File: config.mk
export PLATFORM = asap7
export DESIGN_NAME = dma_axi_wr_burst
export DESIGN_NICKNAME = d
export VERILOG_FILES = /design/src/rtl/dma_axi_pkg.sv /design/src/rtl/dma_axi_burst_calc.sv /design/src/rtl/dma_axi_wr_burst.sv
export SDC_FILE = /design/constraint.sdc
export NUM_CORES = 1
export LEC_CHECK = 0
export ABC_AREA = 1
export ABC_CLOCK_PERIOD_IN_PS = 950
export BUFFER_PORTS_ARGS = -buffer_cell BUFx2_ASAP7_75t_R
export CAP_MARGIN = 25
export CORE_MARGIN = 0.5
export CORE_UTILIZATION = 45
export CORNER = WC
export DETAILED_ROUTE_END_ITERATION = 8
export PLACE_DENSITY = 0.68
export SETUP_SLACK_MARGIN = 15.0
export SYNTH_ARGS = -nofsm -noshare
export SYNTH_HDL_FRONTEND = slang
export SYNTH_SLANG_ARGS = --single-unit
File: constraint.sdc
# times in ps, capacitances in fF
create_clock -name clk -period 950 [get_ports clk]
set_clock_uncertainty 20 [all_clocks]
set_input_delay 95 -clock clk [delete_from_list [all_inputs] [get_ports clk]]
set_output_delay 95 -clock clk [all_outputs]
set_load 0.5 [all_outputs]
File: src/rtl/dma_axi_pkg.sv
// Shared types and AXI constants for the AXI4 write-burst DMA master.
package dma_axi_pkg;

  localparam int AXI_ADDR_W = 32;
  localparam int AXI_ID_W   = 4;
  localparam int AXI_LEN_W  = 8;
  localparam int AXI_RESP_W = 2;

  localparam int BOUNDARY_4K = 4096;

  localparam logic [1:0] AXI_BURST_INCR = 2'b01;
  localparam logic [3:0] AXI_CACHE_MOD  = 4'b0010;
  localparam logic [2:0] AXI_PROT_DEF   = 3'b010;
  localparam logic [1:0] AXI_RESP_OKAY  = 2'b00;

  typedef enum logic [1:0] {
    ST_IDLE,
    ST_AW,
    ST_W,
    ST_DRAIN
  } dma_state_e;

endpackage

File: src/rtl/dma_axi_burst_calc.sv
// Burst sizing: min(remaining, MAX_BURST_LEN, beats left before the next 4 KB boundary).
module dma_axi_burst_calc
  import dma_axi_pkg::*;
#(
  parameter int DATA_W        = 32,
  parameter int MAX_BURST_LEN = 256,
  parameter int TRANS_W       = 16,
  localparam int CW           = (TRANS_W > 13) ? TRANS_W : 13
) (
  input  logic [11:0]          addr_lo,
  input  logic [TRANS_W-1:0]   remaining,
  output logic [CW-1:0]        burst,
  output logic [AXI_LEN_W-1:0] awlen
);

  localparam int SIZE_LOG2 = $clog2(DATA_W / 8);

  logic [12:0]   bytes_to_4k;
  logic [CW-1:0] beats_to_4k;
  logic [CW-1:0] b;

  always_comb begin
    bytes_to_4k = 13'(BOUNDARY_4K) - {1'b0, addr_lo};
    beats_to_4k = CW'(bytes_to_4k >> SIZE_LOG2);
    b = CW'(remaining);
    if (b > CW'(MAX_BURST_LEN)) b = CW'(MAX_BURST_LEN);
    if (b > beats_to_4k) b = beats_to_4k;
    burst = b;
    awlen = AXI_LEN_W'(b - CW'(1));
  end

endmodule

File: src/rtl/dma_axi_wr_burst.sv
// AXI4 write-channel DMA master: splits a transfer into INCR bursts, tracks outstanding B responses.
// Optional DMA_AXI_WR_ERR_ABORT_EN: stop issuing AW after the first error response.
module dma_axi_wr_burst
  import dma_axi_pkg::*;
#(
  parameter int DATA_W          = 32,
  parameter int MAX_BURST_LEN   = 256,
  parameter int MAX_OUTSTANDING = 4,
  parameter int TRANS_W         = 16,
  localparam int STRB_W         = DATA_W / 8
) (
  input  logic                  clk,
  input  logic                  rst,
  input  logic                  start,
  input  logic [AXI_ADDR_W-1:0] start_addr,
  input  logic [TRANS_W-1:0]    len,
  output logic                  busy,
  output logic                  done,
  output logic                  error,
  input  logic                  in_valid,
  output logic                  in_ready,
  input  logic [DATA_W-1:0]     in_data,
  input  logic [STRB_W-1:0]     in_strb,
  output logic [AXI_ID_W-1:0]   m_axi_awid,
  output logic [AXI_ADDR_W-1:0] m_axi_awaddr,
  output logic [AXI_LEN_W-1:0]  m_axi_awlen,
  output logic [2:0]            m_axi_awsize,
  output logic [1:0]            m_axi_awburst,
  output logic                  m_axi_awlock,
  output logic [3:0]            m_axi_awcache,
  output logic [2:0]            m_axi_awprot,
  output logic [3:0]            m_axi_awqos,
  output logic                  m_axi_awvalid,
  input  logic                  m_axi_awready,
  output logic [DATA_W-1:0]     m_axi_wdata,
  output logic [STRB_W-1:0]     m_axi_wstrb,
  output logic                  m_axi_wlast,
  output logic                  m_axi_wvalid,
  input  logic                  m_axi_wready,
  input  logic [AXI_RESP_W-1:0] m_axi_bresp,
  input  logic                  m_axi_bvalid,
  output logic                  m_axi_bready
);

  localparam int SIZE_LOG2 = $clog2(STRB_W);
  localparam int CW        = (TRANS_W > 13) ? TRANS_W : 13;

  dma_state_e             state, nstate;
  logic [AXI_ADDR_W-1:0]  addr_q;
  logic [TRANS_W-1:0]     remaining_q;
  logic [CW-1:0]          beat_cnt_q;
  logic [CW-1:0]          burst;
  logic [3:0]             outstanding_q;
  logic                   error_q, done_q;
  logic                   aw_allow, aw_hs, w_hs, last_beat, b_err, abort_hit;

  dma_axi_burst_calc #(
    .DATA_W        (DATA_W),
    .MAX_BURST_LEN (MAX_BURST_LEN),
    .TRANS_W       (TRANS_W)
  ) u_calc (
    .addr_lo   (addr_q[11:0]),
    .remaining (remaining_q),
    .burst     (burst),
    .awlen     (m_axi_awlen)
  );

  assign aw_allow  = outstanding_q < 4'(MAX_OUTSTANDING);
  assign b_err     = m_axi_bvalid && (m_axi_bresp != AXI_RESP_OKAY);

  // AW fields come only from registers that hold still in ST_AW, so they stay stable until awready
  assign m_axi_awvalid = (state == ST_AW) && aw_allow;
  assign m_axi_awaddr  = addr_q;
  assign m_axi_awid    = '0;
  assign m_axi_awsize  = 3'(SIZE_LOG2);
  assign m_axi_awburst = AXI_BURST_INCR;
  assign m_axi_awlock  = 1'b0;
  assign m_axi_awcache = AXI_CACHE_MOD;
  assign m_axi_awprot  = AXI_PROT_DEF;
  assign m_axi_awqos   = '0;

  // W is a pure pass-through; in_ready depends only on wready and state, never on in_valid
  assign m_axi_wvalid = (state == ST_W) && in_valid;
  assign in_ready     = (state == ST_W) && m_axi_wready;
  assign m_axi_wdata  = in_data;
  assign m_axi_wstrb  = in_strb;
  assign m_axi_wlast  = (state == ST_W) && (beat_cnt_q == CW'(1));
  assign m_axi_bready = 1'b1;

  assign aw_hs     = m_axi_awvalid && m_axi_awready;
  assign w_hs      = m_axi_wvalid && m_axi_wready;
  assign last_beat = w_hs && m_axi_wlast;

`ifdef DMA_AXI_WR_ERR_ABORT_EN
  assign abort_hit = error_q || b_err;
`else
  assign abort_hit = 1'b0;
`endif

  assign busy  = (state != ST_IDLE);
  assign done  = done_q;
  assign error = error_q;

  always_comb begin
    nstate = state;
    case (state)
      ST_IDLE:  if (start && (len != '0)) nstate = ST_AW;
      ST_AW: begin
        if (aw_hs)                            nstate = ST_W;
        else if (abort_hit && !m_axi_awvalid) nstate = ST_DRAIN;
      end
      ST_W: begin
        if (last_beat)
          nstate = ((remaining_q == TRANS_W'(1)) || abort_hit) ? ST_DRAIN : ST_AW;
      end
      ST_DRAIN: if (outstanding_q == '0) nstate = ST_IDLE;
      default:  nstate = ST_IDLE;
    endcase
  end

  // Control registers
  always_ff @(posedge clk or posedge rst) begin
    if (rst) begin
      state         <= ST_IDLE;
      remaining_q   <= '0;
      beat_cnt_q    <= '0;
      outstanding_q <= '0;
      error_q       <= 1'b0;
      done_q        <= 1'b0;
    end else begin
      state  <= nstate;
      done_q <= (state == ST_DRAIN) && (outstanding_q == '0);

      if ((state == ST_IDLE) && start) begin
        error_q <= 1'b0;
        if (len == '0) done_q <= 1'b1;
        else           remaining_q <= len;
      end else if (busy && b_err) begin
        error_q <= 1'b1;
      end

      if (w_hs) remaining_q <= remaining_q - TRANS_W'(1);

      if (aw_hs)     beat_cnt_q <= burst;
      else if (w_hs) beat_cnt_q <= beat_cnt_q - CW'(1);

      case ({aw_hs, m_axi_bvalid && (outstanding_q != '0)})
        2'b10:   outstanding_q <= outstanding_q + 4'd1;
        2'b01:   outstanding_q <= outstanding_q - 4'd1;
        default: outstanding_q <= outstanding_q;
      endcase
    end
  end

  // Address datapath
  always_ff @(posedge clk) begin
    if ((state == ST_IDLE) && start)
      addr_q <= start_addr & ~AXI_ADDR_W'(STRB_W - 1);
    else if (w_hs)
      addr_q <= addr_q + AXI_ADDR_W'(STRB_W);
  end

endmodule
# Word level (Yosys, flattened, before mapping)
# Index checks and enable logic that the tools add are counted.
# totals
regBits	72
mem_count	0
inputBits	93
latch_bits	0
ram_bits	0
output_inout_bits	105
rom_bits	0
# op_classes
mux	20
eq_ne	12
n_lt_le_gt_ge	3
div	0
bitwise	0
add_sub_neg	7
multipliers	0
n_shift	0
n_reduce_logical	26
# ops
operator	count
16-bit 2-to-1 mux	7
32-bit 2-to-1 mux	2
32-bit by 3-bit adder with 32-bit output (second input constant)	1
16-bit by 1-bit equality test with 1-bit output (second input constant)	2
16-bit by 1-bit subtractor with 16-bit output (second input constant)	2
16-bit by 11-bit greater-than comparator with 1-bit output	1
16-bit by 9-bit greater-than comparator with 1-bit output (second input constant)	1
16-bit zero test	1
16-bit nonzero test	1
1-bit logical AND	13
13-bit by 12-bit subtractor with 13-bit output (first input constant)	1
2-bit nonzero test	6
2-bit 2-to-1 mux	5
2-bit != test (second input constant)	5
2-bit case mux with 4 select lines	1
4-bit case mux with 2 select lines	1
8-bit by 1-bit subtractor with 8-bit output (second input constant)	1
2-bit equality test (second input constant)	3
4-bit by 1-bit adder with 4-bit output (second input constant)	1
2-bit by 1-bit equality test with 1-bit output (second input constant)	2
4-bit zero test	1
4-bit by 3-bit less-than comparator with 1-bit output (second input constant)	1
1-bit 2-to-1 mux	4
4-bit AND reduction	1
other kinds (4)	4

# Logic depth before layout (Yosys ltp)
# Gate-level depths: netlist of run 1.
# logic_depth
ltp_word	6
ltp_mapped	19

# Modules after synthesis
# A second synthesis of run 1 with hierarchy kept.
# hier_totals
hier_cells	939
hier_area_um2	107.586
# modules_own_cells
mod	cells_each	n_inst	area_each_um2
dma_axi_wr_burst	699	1	82.596
dma_axi_burst_calc	240	1	24.990

# Least setup slack after synthesis of run 1
# Ideal clock, no wire load.
# synth_path
path_kind	register to output
startpoint	register remaining_q[4]
endpoint	output port m_axi_awlen[5]
required_ps	835.0
path_stages_with_launch	19
t_arrival_ps	717.6
slack_ps	117.4
path_buffers	1
cell_sequence	DFFASRHQNx1 NAND2x2 NOR2x2 AOI21x1 NOR2x2 NAND2x1 NAND2x1 NAND2x1 NOR2x1 NAND2x2 NOR3x2 AOI21x1 BUFx6f NAND2x2 NAND2x2 NOR2x2 NAND2x2 OR2x2 NAND2x2
# synth_via
elab_chain_len	5
# synth_lines
element	line_no	text
start: declaration	dma_axi_wr_burst.sv:50	logic [TRANS_W-1:0] remaining_q;
start signal: assignment	dma_axi_wr_burst.sv:137	else remaining_q <= len;
start signal: assignment	dma_axi_wr_burst.sv:142	if (w_hs) remaining_q <= remaining_q - TRANS_W'(1);
16-bit by 9-bit greater-than comparator with 1-bit output	dma_axi_burst_calc.sv:26	if (b > CW'(MAX_BURST_LEN)) b = CW'(MAX_BURST_LEN);
16-bit 2-to-1 mux (*)	dma_axi_burst_calc.sv:26	
16-bit by 11-bit greater-than comparator with 1-bit output	dma_axi_burst_calc.sv:27	if (b > beats_to_4k) b = beats_to_4k;
16-bit 2-to-1 mux (*)	dma_axi_burst_calc.sv:27	
8-bit by 1-bit subtractor with 8-bit output (*)	dma_axi_burst_calc.sv:29	awlen = AXI_LEN_W'(b - CW'(1));
end: declaration	dma_axi_wr_burst.sv:26	output logic [AXI_LEN_W-1:0] m_axi_awlen,
# Every way passes the cells marked *; elsewhere a longest branch is shown, timed or not.

# Worst setup path after layout of run 1
# layout_path
startpoint	register remaining_q[13]
endpoint	output port m_axi_awlen[3]
# Same word-level chain as after synthesis.

==> results of run 1 <==
==> cell usage in the layout (no fill, tap or decap), types with 17 or more instances in the layout <==
master | netlist | layout
BUFx2 | 91 | 143
INVx1 | 109 | 104
NAND2x1 | 75 | 68
NOR2x1 | 68 | 66
OAI21x1 | 55 | 55
TIEHIx1 | 1 | 45
DFFASRHQNx1 | 40 | 40
AO21x1 | 36 | 36
AND3x1 | 35 | 35
AOI21x1 | 34 | 34
OA21x2 | 33 | 33
DFFHQNx1 | 30 | 28
AND2x2 | 26 | 26
NAND2x2 | 18 | 25
TIELOx1 | 1 | 19
BUFx3 | 3 | 17
==> what timing repair did <==
action | 4_1_cts | 5_1_grt
cloned | 1 | 0
setup endpoints to repair | 6 | 6
setup buffers | 26 | 23
pin swaps | 27 | 32
hold endpoints to repair | 0 | 0
resized for setup | 17 | 19
==> power breakdown <==
part	switching (mW)	total, mW	internal (mW)
clock network	0.0259	0.0656	0.0396
registers	0.0361	0.157	0.121
logic	0.200	0.379	0.178
total	0.262	0.602	0.339
==> sequential cells by signal (all words and copies together), names as in the netlist <==
signal and cells:
beat_cnt_q 16, state 2, outstanding_q 4, m_axi_awaddr 30, done 1, remaining_q 16, error 1
==> per-layer routing <==
metal | vias up | share of wire, % | GRT usage (%)
M2 | 3724 | 39 | 23.2
M7 | - | 0 | 0
M6 | 0 | 0.11 | 0.282
M1 | 2753 | - | -
M3 | 380 | 48 | 19.6
M4 | 130 | 9.4 | 2.99
M5 | 16 | 3.6 | 2.98
==> final cells by class <==
class	instances	area (um2)	share of cell area, %
tap	104	3.03	2.84
clock inverter	1	0.117	0.109
timing repair buffer	167	12.9	12.1
tie	64	2.80	2.62
sequential	70	23.9	22.4
multi-input combinational	506	56.4	52.8
inverter	113	5.10	4.78
clock buffer	15	2.41	2.25
==> path summary, 6_finish.rpt <==
path | end | cells after the start
hold / removal | beat_cnt_q[12] | 2
min in group clk | m_axi_awaddr[31] | 3
setup reg to reg | m_axi_awaddr[31] | 17
hold reg to reg | m_axi_awaddr[28] | 1
max in group asynchronous | remaining_q[11] | 3
setup / recovery | m_axi_awlen[3] | 19
==> logic make-up after synthesis <==
logic type / count (synthesis) / synth area share [%]
AO/OA/AOI/OAI: 208 / 25.9
AND/OR/NAND/NOR: 278 / 30.9
other: 2 / 0.0953
flip-flops: 70 / 26.1
buffers and inverters: 210 / 13.6
XOR/XNOR: 18 / 3.18
adder cells (fa/ha/maj): 1 / 0.222
==> stage by stage <==
step	TNS (ps)	instance area [um2]	instances	hold slack, ps	utilization [%]
2_1_floorplan	0	94.5	849	63.4	-
3_3_place_gp	0	98.7	974	67.6	49.5
3_5_place_dp	0	98.7	974	67.0	49.5
4_1_cts	0	104	1017	2.55	52.1
5_1_grt	-31.1	107	1040	0.691	53.5
6_report	0	107	1040	4.04	53.5
==> worst reg2reg max path: stages (launching register included) <==
cell      delay (ps)
DFFHQNx1          99
BUFx2             50
NOR2x1            33
NAND2x1           27
OR3x1             63
NOR2x1            40
AND3x1            60
NAND2x1           27
NOR2x1            27
AND3x1            64
NAND3x1           39
INVx1             34
NAND2x1           36
NOR2x1            43
NAND2x1           29
NAND2x1           24
AOI21x1           18
OAI21x1           23
==> impl_metrics.toml, run 1 <==
[finish]
n_fill_cell = 1107
antennaDiodeCount = 0
nets = 1025
post_route_cells_drive_above_1_share_pct = 34.5
syn2layout_area_growth_pct = 16.3

[global_route]
grt_pass1_vias = 6386
grt_pass1_wl_mm = 3.00
track_usage_pct = 9.99
grt_start_max_net_pins = 36
grt_overflow = 0

[clocking]
cts_buffers = 9
clk_latency_ps = 94
h-tree-depth = 3
cts_root_buf = "BUFx4"
cts_tree = "built"
clk_path_buf_depth = 2
cts.sinks = 70
hold_buffers = 0
clkTransAtPathRegs_ps = 37

[critical_path]
path_class = "register to output port"
crit_chain = "NAND2x2, NOR2x1, NAND3x2, NOR2x2, BUFx6f, NAND2x2, BUFx3, XOR2x2, NAND2x1, OAI21x1, NAND3x1, AOI21x1, BUFx3, NAND2x1, NAND2x2, BUFx6f, NOR3x1, XOR2x2, BUFx2"
start_kind = "register"
crit_family = "simple AND/OR/NAND/NOR gates"
cpMostUsedCell = "NAND2x2"
cp-end-kind = "output port"
r2r_slack_ps = 173
slowest_stage = "DFFASRHQNx1"
r2r_start = "m_axi_awaddr[2]"
worst-path-buf-inv = 5
cp_max_fo = 6
cp_slowest_stage_delay_ps = 110
cp.arrival_ps = 812
startpoint = "remaining_q[13]"
cp.required_ps = 835

[sta]
hold_viol = 0
max_freq_ghz = 1.08
setup_viol = 0
slew_headroom_pct = 21.9
drv_slew = 0
setup_slack_ps = 22.6
post-route-min-period_ps = 927
tightest_slew_ps = 250
rsz0062_at_grt = "true"
finalCritPeriodShare_pct = 97.6

[logic_synthesis]
ys_warn_count = 1
synth_top_area_share_pct = 16.5
synth_most_common_cell = "INVx1"
ys_ff_latch = 70
synth.yosys.seq_area_share_pct = 26.1
async_flop_share_pct = 57.1
synth_area_um2 = 91.8
yosysTopAreaCell = "DFFASRHQNx1"
ys_top_cells_by_count = "INVx1, BUFx2, NAND2x1, NOR2x1, OAI21x1"
synthCells = 787
synth_area_leaders = "DFFASRHQNx1, DFFHQNx1, BUFx2"
postSynthAreaPerCell_um2 = 0.117
synth_cell_type_count = 42
ys.flop_type = "DFFASRHQNx1"

[status]
status = "completed"

[routing]
drt_iter0_drc = 127
m4_length_um = 176
via_per_inst = 6.73
wl_m3_um = 905
wl_mm = 1.88
drtAntennaViolNets = 0
drt_pass1_iterations = 4
wl_per_cell_um = 1.81
drc = 0
route.layer.m2.wl_um = 726
vias = 7003

[floorplan]
start_util_pct = 46.0
dieWidth_um = 15.3
die_y_um = 15.3
io-pin-count = 198
die_area_um2 = 234
row_count = 52
design.core.area_um2 = 199

[power]
ir_drop_mv = 1.89
total_power_mw = 0.602
p_per_area_nw_per_um2 = 5640
p_leak_nw = 1160

[placement]
io_buffers = 99
place_ws_ps = 45.2
hpwl_mm = 1.44
gp_congestion = 0.546

[job]
maxCapViolations = 0

[hold_path]
hold_class = "primary input to async pin"
Power figures use the tool's default switching activity.
==> run 2, diff against run 1 <==
Settings changed: CELL_PAD_IN_SITES_DETAIL_PLACEMENT set to 0, CELL_PAD_IN_SITES_GLOBAL_PLACEMENT set to 1, CORE_UTILIZATION 45 to 41, PLACE_DENSITY 0.68 to 0.8.
==> impl_metrics.toml, run 2 (same netlist as run 1, synthesis figures left out) <==
[sta]
timing.hold.ws_ps = 8.12
rsz0062_at_grt = "true"
slew_headroom_pct = 26.3
post-route-min-period_ps = 929
drv_slew = 0
setup_viol = 0
hold_viol = 0
tightest_slew_ps = 236
max_freq_ghz = 1.08
tns_ps = 0
finalCritPeriodShare_pct = 97.8

[critical_path]
crit_chain = "NAND2x2, NOR2x2, AOI21x1, NOR2x2, BUFx6f, NAND3x2, NAND2x1, NAND2x1, INVx1, AOI21x1, NOR3x1, NOR2x2, BUFx6f, OAI21x1, NAND2x1, NAND2x1, BUFx6f, OR2x2, NAND2x2, BUFx3"
start_kind = "register"
path_class = "register to output port"
cp_max_fo = 8
cp.required_ps = 835
r2r_start = "m_axi_awaddr[2]"
slowest_stage = "DFFASRHQNx1"
cp_slowest_stage_delay_ps = 113
startpoint = "remaining_q[2]"
cpMostUsedCell = "NAND2x1"
cp.arrival_ps = 814
cp-end-kind = "output port"
r2r_slack_ps = 179

[finish]
final_cell_mix = "BUFx2, INVx1, NAND2x1"
layout_commonest_cell = "BUFx2"
multi_input_area_um2 = 56.0
nets = 1019
syn2layout_area_growth_pct = 14.7
fin_util_pct = 47.5
n_fill_cell = 1293
post_route_cells_drive_above_1_share_pct = 33.4
regArea_um2 = 23.9
layout.cells.non_filler = 1040
antennaDiodeCount = 0
largest_reg_flops = 30

[routing]
wl_mm = 1.92
drt_pass1_iterations = 3
drt_iter0_drc = 132
vias = 7041
route.layer.m2.wl_um = 783
drtAntennaViolNets = 0
wl_per_cell_um = 1.85
drc = 0
via_per_inst = 6.77
wl_m3_um = 931
m4_length_um = 146

[power]
p_leak_nw = 1110
p_int_mw = 0.317
combPwrFrac_pct = 64.9
p_sw_share_pct = 45.2
seqPwrFrac_pct = 26.9
p_per_area_nw_per_um2 = 5510
ir_drop_mv = 1.83
total_power_mw = 0.580
clock_power_share_pct = 8.2
p_sw_mw = 0.262

[floorplan]
io-pin-count = 198
start_util_pct = 41.5
design.core.area_um2 = 221
row_count = 55
die_area_um2 = 255
die_y_um = 16.0
dieWidth_um = 16.0

[clocking]
cts_buffers = 9
cts_root_buf = "BUFx4"
cts.sinks = 70
clk_latency_ps = 96
clkTransAtPathRegs_ps = 39
clk_path_buf_depth = 2
h-tree-depth = 3
cts_tree = "built"

[placement]
io_buffers = 99
gp_congestion = 0.557
hpwl_mm = 1.51
dp_cells = 981

[global_route]
track_usage_pct = 9.26
grt_overflow = 0
grt_start_max_net_pins = 32
grt_pass1_vias = 6440
grt_pass1_wl_mm = 3.10

[job]
maxCapViolations = 0

[hold_path]
hold_start = "len[2]"
hold_class = "primary input to register"

[status]
status = "completed"
[run 2: cell types whose count changed in the layout (fill, tap and decap cells not counted), sizes merged]
cell / previous run / this run
BUF: 182 / 172
INV: 114 / 119
NOR2: 76 / 75
[run 2: cell type report]
| class | count | share of cell area (%) |
|---|---|---|
| multi-input combinational | 505 | 53.2 |
| tap | 110 | 3.05 |
| timing repair buffer | 162 | 11.9 |
| clock buffer | 10 | 1.07 |
| inverter | 113 | 4.82 |
| sequential | 70 | 22.7 |
| tie | 64 | 2.66 |
| clock inverter | 6 | 0.513 |
[run 2: per-stage QoR]
stage	setup slack, ps	area [um2]
floorplan	117	94.5
global placement	72.1	99.1
detailed placement	68.2	99.1
CTS	15.6	103
global route	-10.1	105
finish	20.8	105
[run 2: final timing paths]
| check | end | cells past startpoint |
|---|---|---|
| worst max-delay path | m_axi_awlen[5] | 20 |
| worst min-delay path | remaining_q[2] | 3 |
| worst max register to register | m_axi_awaddr[31] | 17 |
| worst min register to register | m_axi_awaddr[30] | 1 |
| max in group asynchronous | beat_cnt_q[3] | 4 |
| min in group asynchronous | remaining_q[7] | 3 |
[run 2: critical path: cells and delay by family, from the launching register on]
| family | cells | cell delay, ps |
|---|---|---|
| AO/OA/AOI/OAI | 3 | 71 |
| buffers and inverters | 5 | 162 |
| flip-flops | 1 | 113 |
| AND/OR/NAND/NOR | 12 | 367 |
[run 2: repair_timing]
action	in CTS	in global routing
setup endpoints to repair	7	6
gates resized for setup	8	16
setup buffers	27	15
pin swaps	15	29
endpoints found under the hold margin	9	0
hold buffers	1	0
cloned	0	0
[run 2: power groups by stage]
stage / Sequential (mW) / Clock, mW / Combinational, mW
floorplan: 0.155 / 0 / 0.296
global placement: 0.162 / 0 / 0.342
detailed placement: 0.162 / 0 / 0.344
CTS: 0.157 / 0.0483 / 0.362
global route: 0.159 / 0.0503 / 0.397
finish: 0.156 / 0.0473 / 0.376
[run 2: routing by layer]
| layer | track usage, % | vias to the layer above | share of wire, % |
|---|---|---|---|
| M7 | 0 | - | 0 |
| M6 | 0.150 | 0 | 0.052 |
| M5 | 2.46 | 12 | 3.0 |
| M4 | 2.73 | 128 | 7.6 |
| M3 | 18.3 | 335 | 48 |
| M2 | 21.7 | 3823 | 41 |
| M1 | - | 2743 | - |
==> run 3, diff against run 2 <==
Settings changed: ABC_CLOCK_PERIOD_IN_PS 950 to 1100, CORE_UTILIZATION 41 to 35, PLACE_DENSITY 0.8 to 0.7.
Clock period 950 ps to 1100 ps, I/O delays scaled along.
==> impl_metrics.toml, run 3 (same netlist as run 1, synthesis figures left out) <==
[critical_path]
cp-end-kind = "output port"
path_class = "register to output port"
cp.arrival_ps = 898
cp.required_ps = 970
cp_max_fo = 10
r2r_start = "remaining_q[1]"
cp_slowest_stage_delay_ps = 135
crit_chain = "NAND2x2, NOR2x2, AOI21x1, NOR2x2, NAND2x1, NAND2x1, NAND2x1, NOR2x1, NAND2x2, NOR3x2, BUFx2, OAI21x1, NAND2x1, NAND2x1, NOR2x1, NAND2x1, NAND2x2, BUFx2"
slowest_stage = "DFFASRHQNx1"
r2r-end = "beat_cnt_q[7]"
crit_family = "simple AND/OR/NAND/NOR gates"
rr_worst_depth = 16
worst-path-buf-inv = 2
r2r_slack_ps = 325
start_kind = "register"
cpMostUsedCell = "NAND2x1"

[floorplan]
design.core.area_um2 = 257
dieWidth_um = 17.2
start_util_pct = 35.7
row_count = 59
die_area_um2 = 296
io-pin-count = 198
die_y_um = 17.2

[routing]
drtAntennaViolNets = 0
wl_mm = 1.91
route.layer.m2.wl_um = 790
drc = 0
via_per_inst = 6.66
wl_m3_um = 910
m4_length_um = 144
wl_per_cell_um = 1.91
drt_iter0_drc = 95
vias = 6625
drt_pass1_iterations = 4

[sta]
finalCritPeriodShare_pct = 93.5
post-route-min-period_ps = 1028
tns_ps = 0
drv_slew = 0
max_freq_ghz = 0.972
setup_viol = 0
hold_viol = 0
slew_headroom_pct = 18.7
tightest_slew_ps = 260
rsz0062_at_grt = "false"

[finish]
n_fill_cell = 1367
post_route_cells_drive_above_1_share_pct = 28.3
nets = 966
antennaDiodeCount = 0
syn2layout_area_growth_pct = 10.2
final_cell_mix = "BUFx2, INVx1, NAND2x1"
finalInstanceArea_um2 = 101
layout_commonest_cell = "BUFx2"
largest_reg_flops = 30

[global_route]
grt_start_max_net_pins = 40
grt_pass1_wl_mm = 3.08
grt_pass1_vias = 6306
grt_overflow = 0
track_usage_pct = 7.96

[clocking]
cts_root_buf = "BUFx4"
clkTransAtPathRegs_ps = 41
cts_buffers = 9
hold_buffers = 0
clk_path_buf_depth = 2
clk_latency_ps = 98
h-tree-depth = 3
cts.sinks = 70
cts_tree = "built"

[power]
p_leak_nw = 1020
ir_drop_mv = 1.78
total_power_mw = 0.485
p_per_area_nw_per_um2 = 4800

[placement]
io_buffers = 99
placed_cell_area_um2 = 98.3
hpwl_mm = 1.52
gp_congestion = 0.544

[job]
maxCapViolations = 0

[status]
status = "completed"

[hold_path]
hold_class = "primary input to async pin"
-- run 3: through the flow --
step	hold slack [ps]	setup WS [ps]	cells	utilization (%)
floorplan	63.4	252	849	-
global route	1.53	28.9	995	39.3
finish	4.76	71.6	995	39.3
global placement	67.7	132	976	38.2
detailed placement	66.9	130	976	38.2
CTS	2.72	15.6	992	39.2
-- run 3: layout make-up --
| class | instances | area (um2) | area share, % |
|---|---|---|---|
| multi-input combinational | 505 | 55.3 | 54.7 |
| sequential | 70 | 23.9 | 23.7 |
| timing repair buffer | 109 | 8.02 | 7.93 |
| tie | 64 | 2.80 | 2.77 |
| clock buffer | 11 | 1.79 | 1.77 |
| inverter | 113 | 5.07 | 5.02 |
| clock inverter | 5 | 0.758 | 0.750 |
| tap | 118 | 3.44 | 3.40 |
-- run 3: worst max path at each step --
| stage | startpoint | slack, ps | cells after the start | endpoint |
|---|---|---|---|---|
| after global routing | remaining_q[1] | 29 | 18 | m_axi_awlen[6] |
| after global placement | remaining_q[1] | 132 | 19 | m_axi_awlen[7] |
| final | remaining_q[1] | 72 | 18 | m_axi_awlen[6] |
| after detailed placement | remaining_q[1] | 130 | 19 | m_axi_awlen[7] |
| after CTS | remaining_q[1] | 16 | 19 | m_axi_awlen[7] |
| after floorplan | remaining_q[4] | 252 | 18 | m_axi_awlen[5] |
-- run 3: metal layers --
metal  track usage, %  vias up  part of all wire (%)
M7                  0        -                     0
M4               2.65      141                   7.6
M2               18.8     3557                    41
M5               1.97        8                   3.1
M1                  -     2638                     -
M3               15.4      281                    48
M6             0.0857        0                     0
-- run 3: what timing repair did --
action / in CTS / in global routing
hold endpoints to repair: 0 / 0
resized for setup: 0 / 0
setup endpoints to repair: 0 / 5
setup buffers: 0 / 3
-- run 3: power by group --
| part | switching [mW] | internal [mW] |
|---|---|---|
| combinational | 0.154 | 0.134 |
| sequential | 0.0381 | 0.104 |
| clock | 0.0259 | 0.0284 |
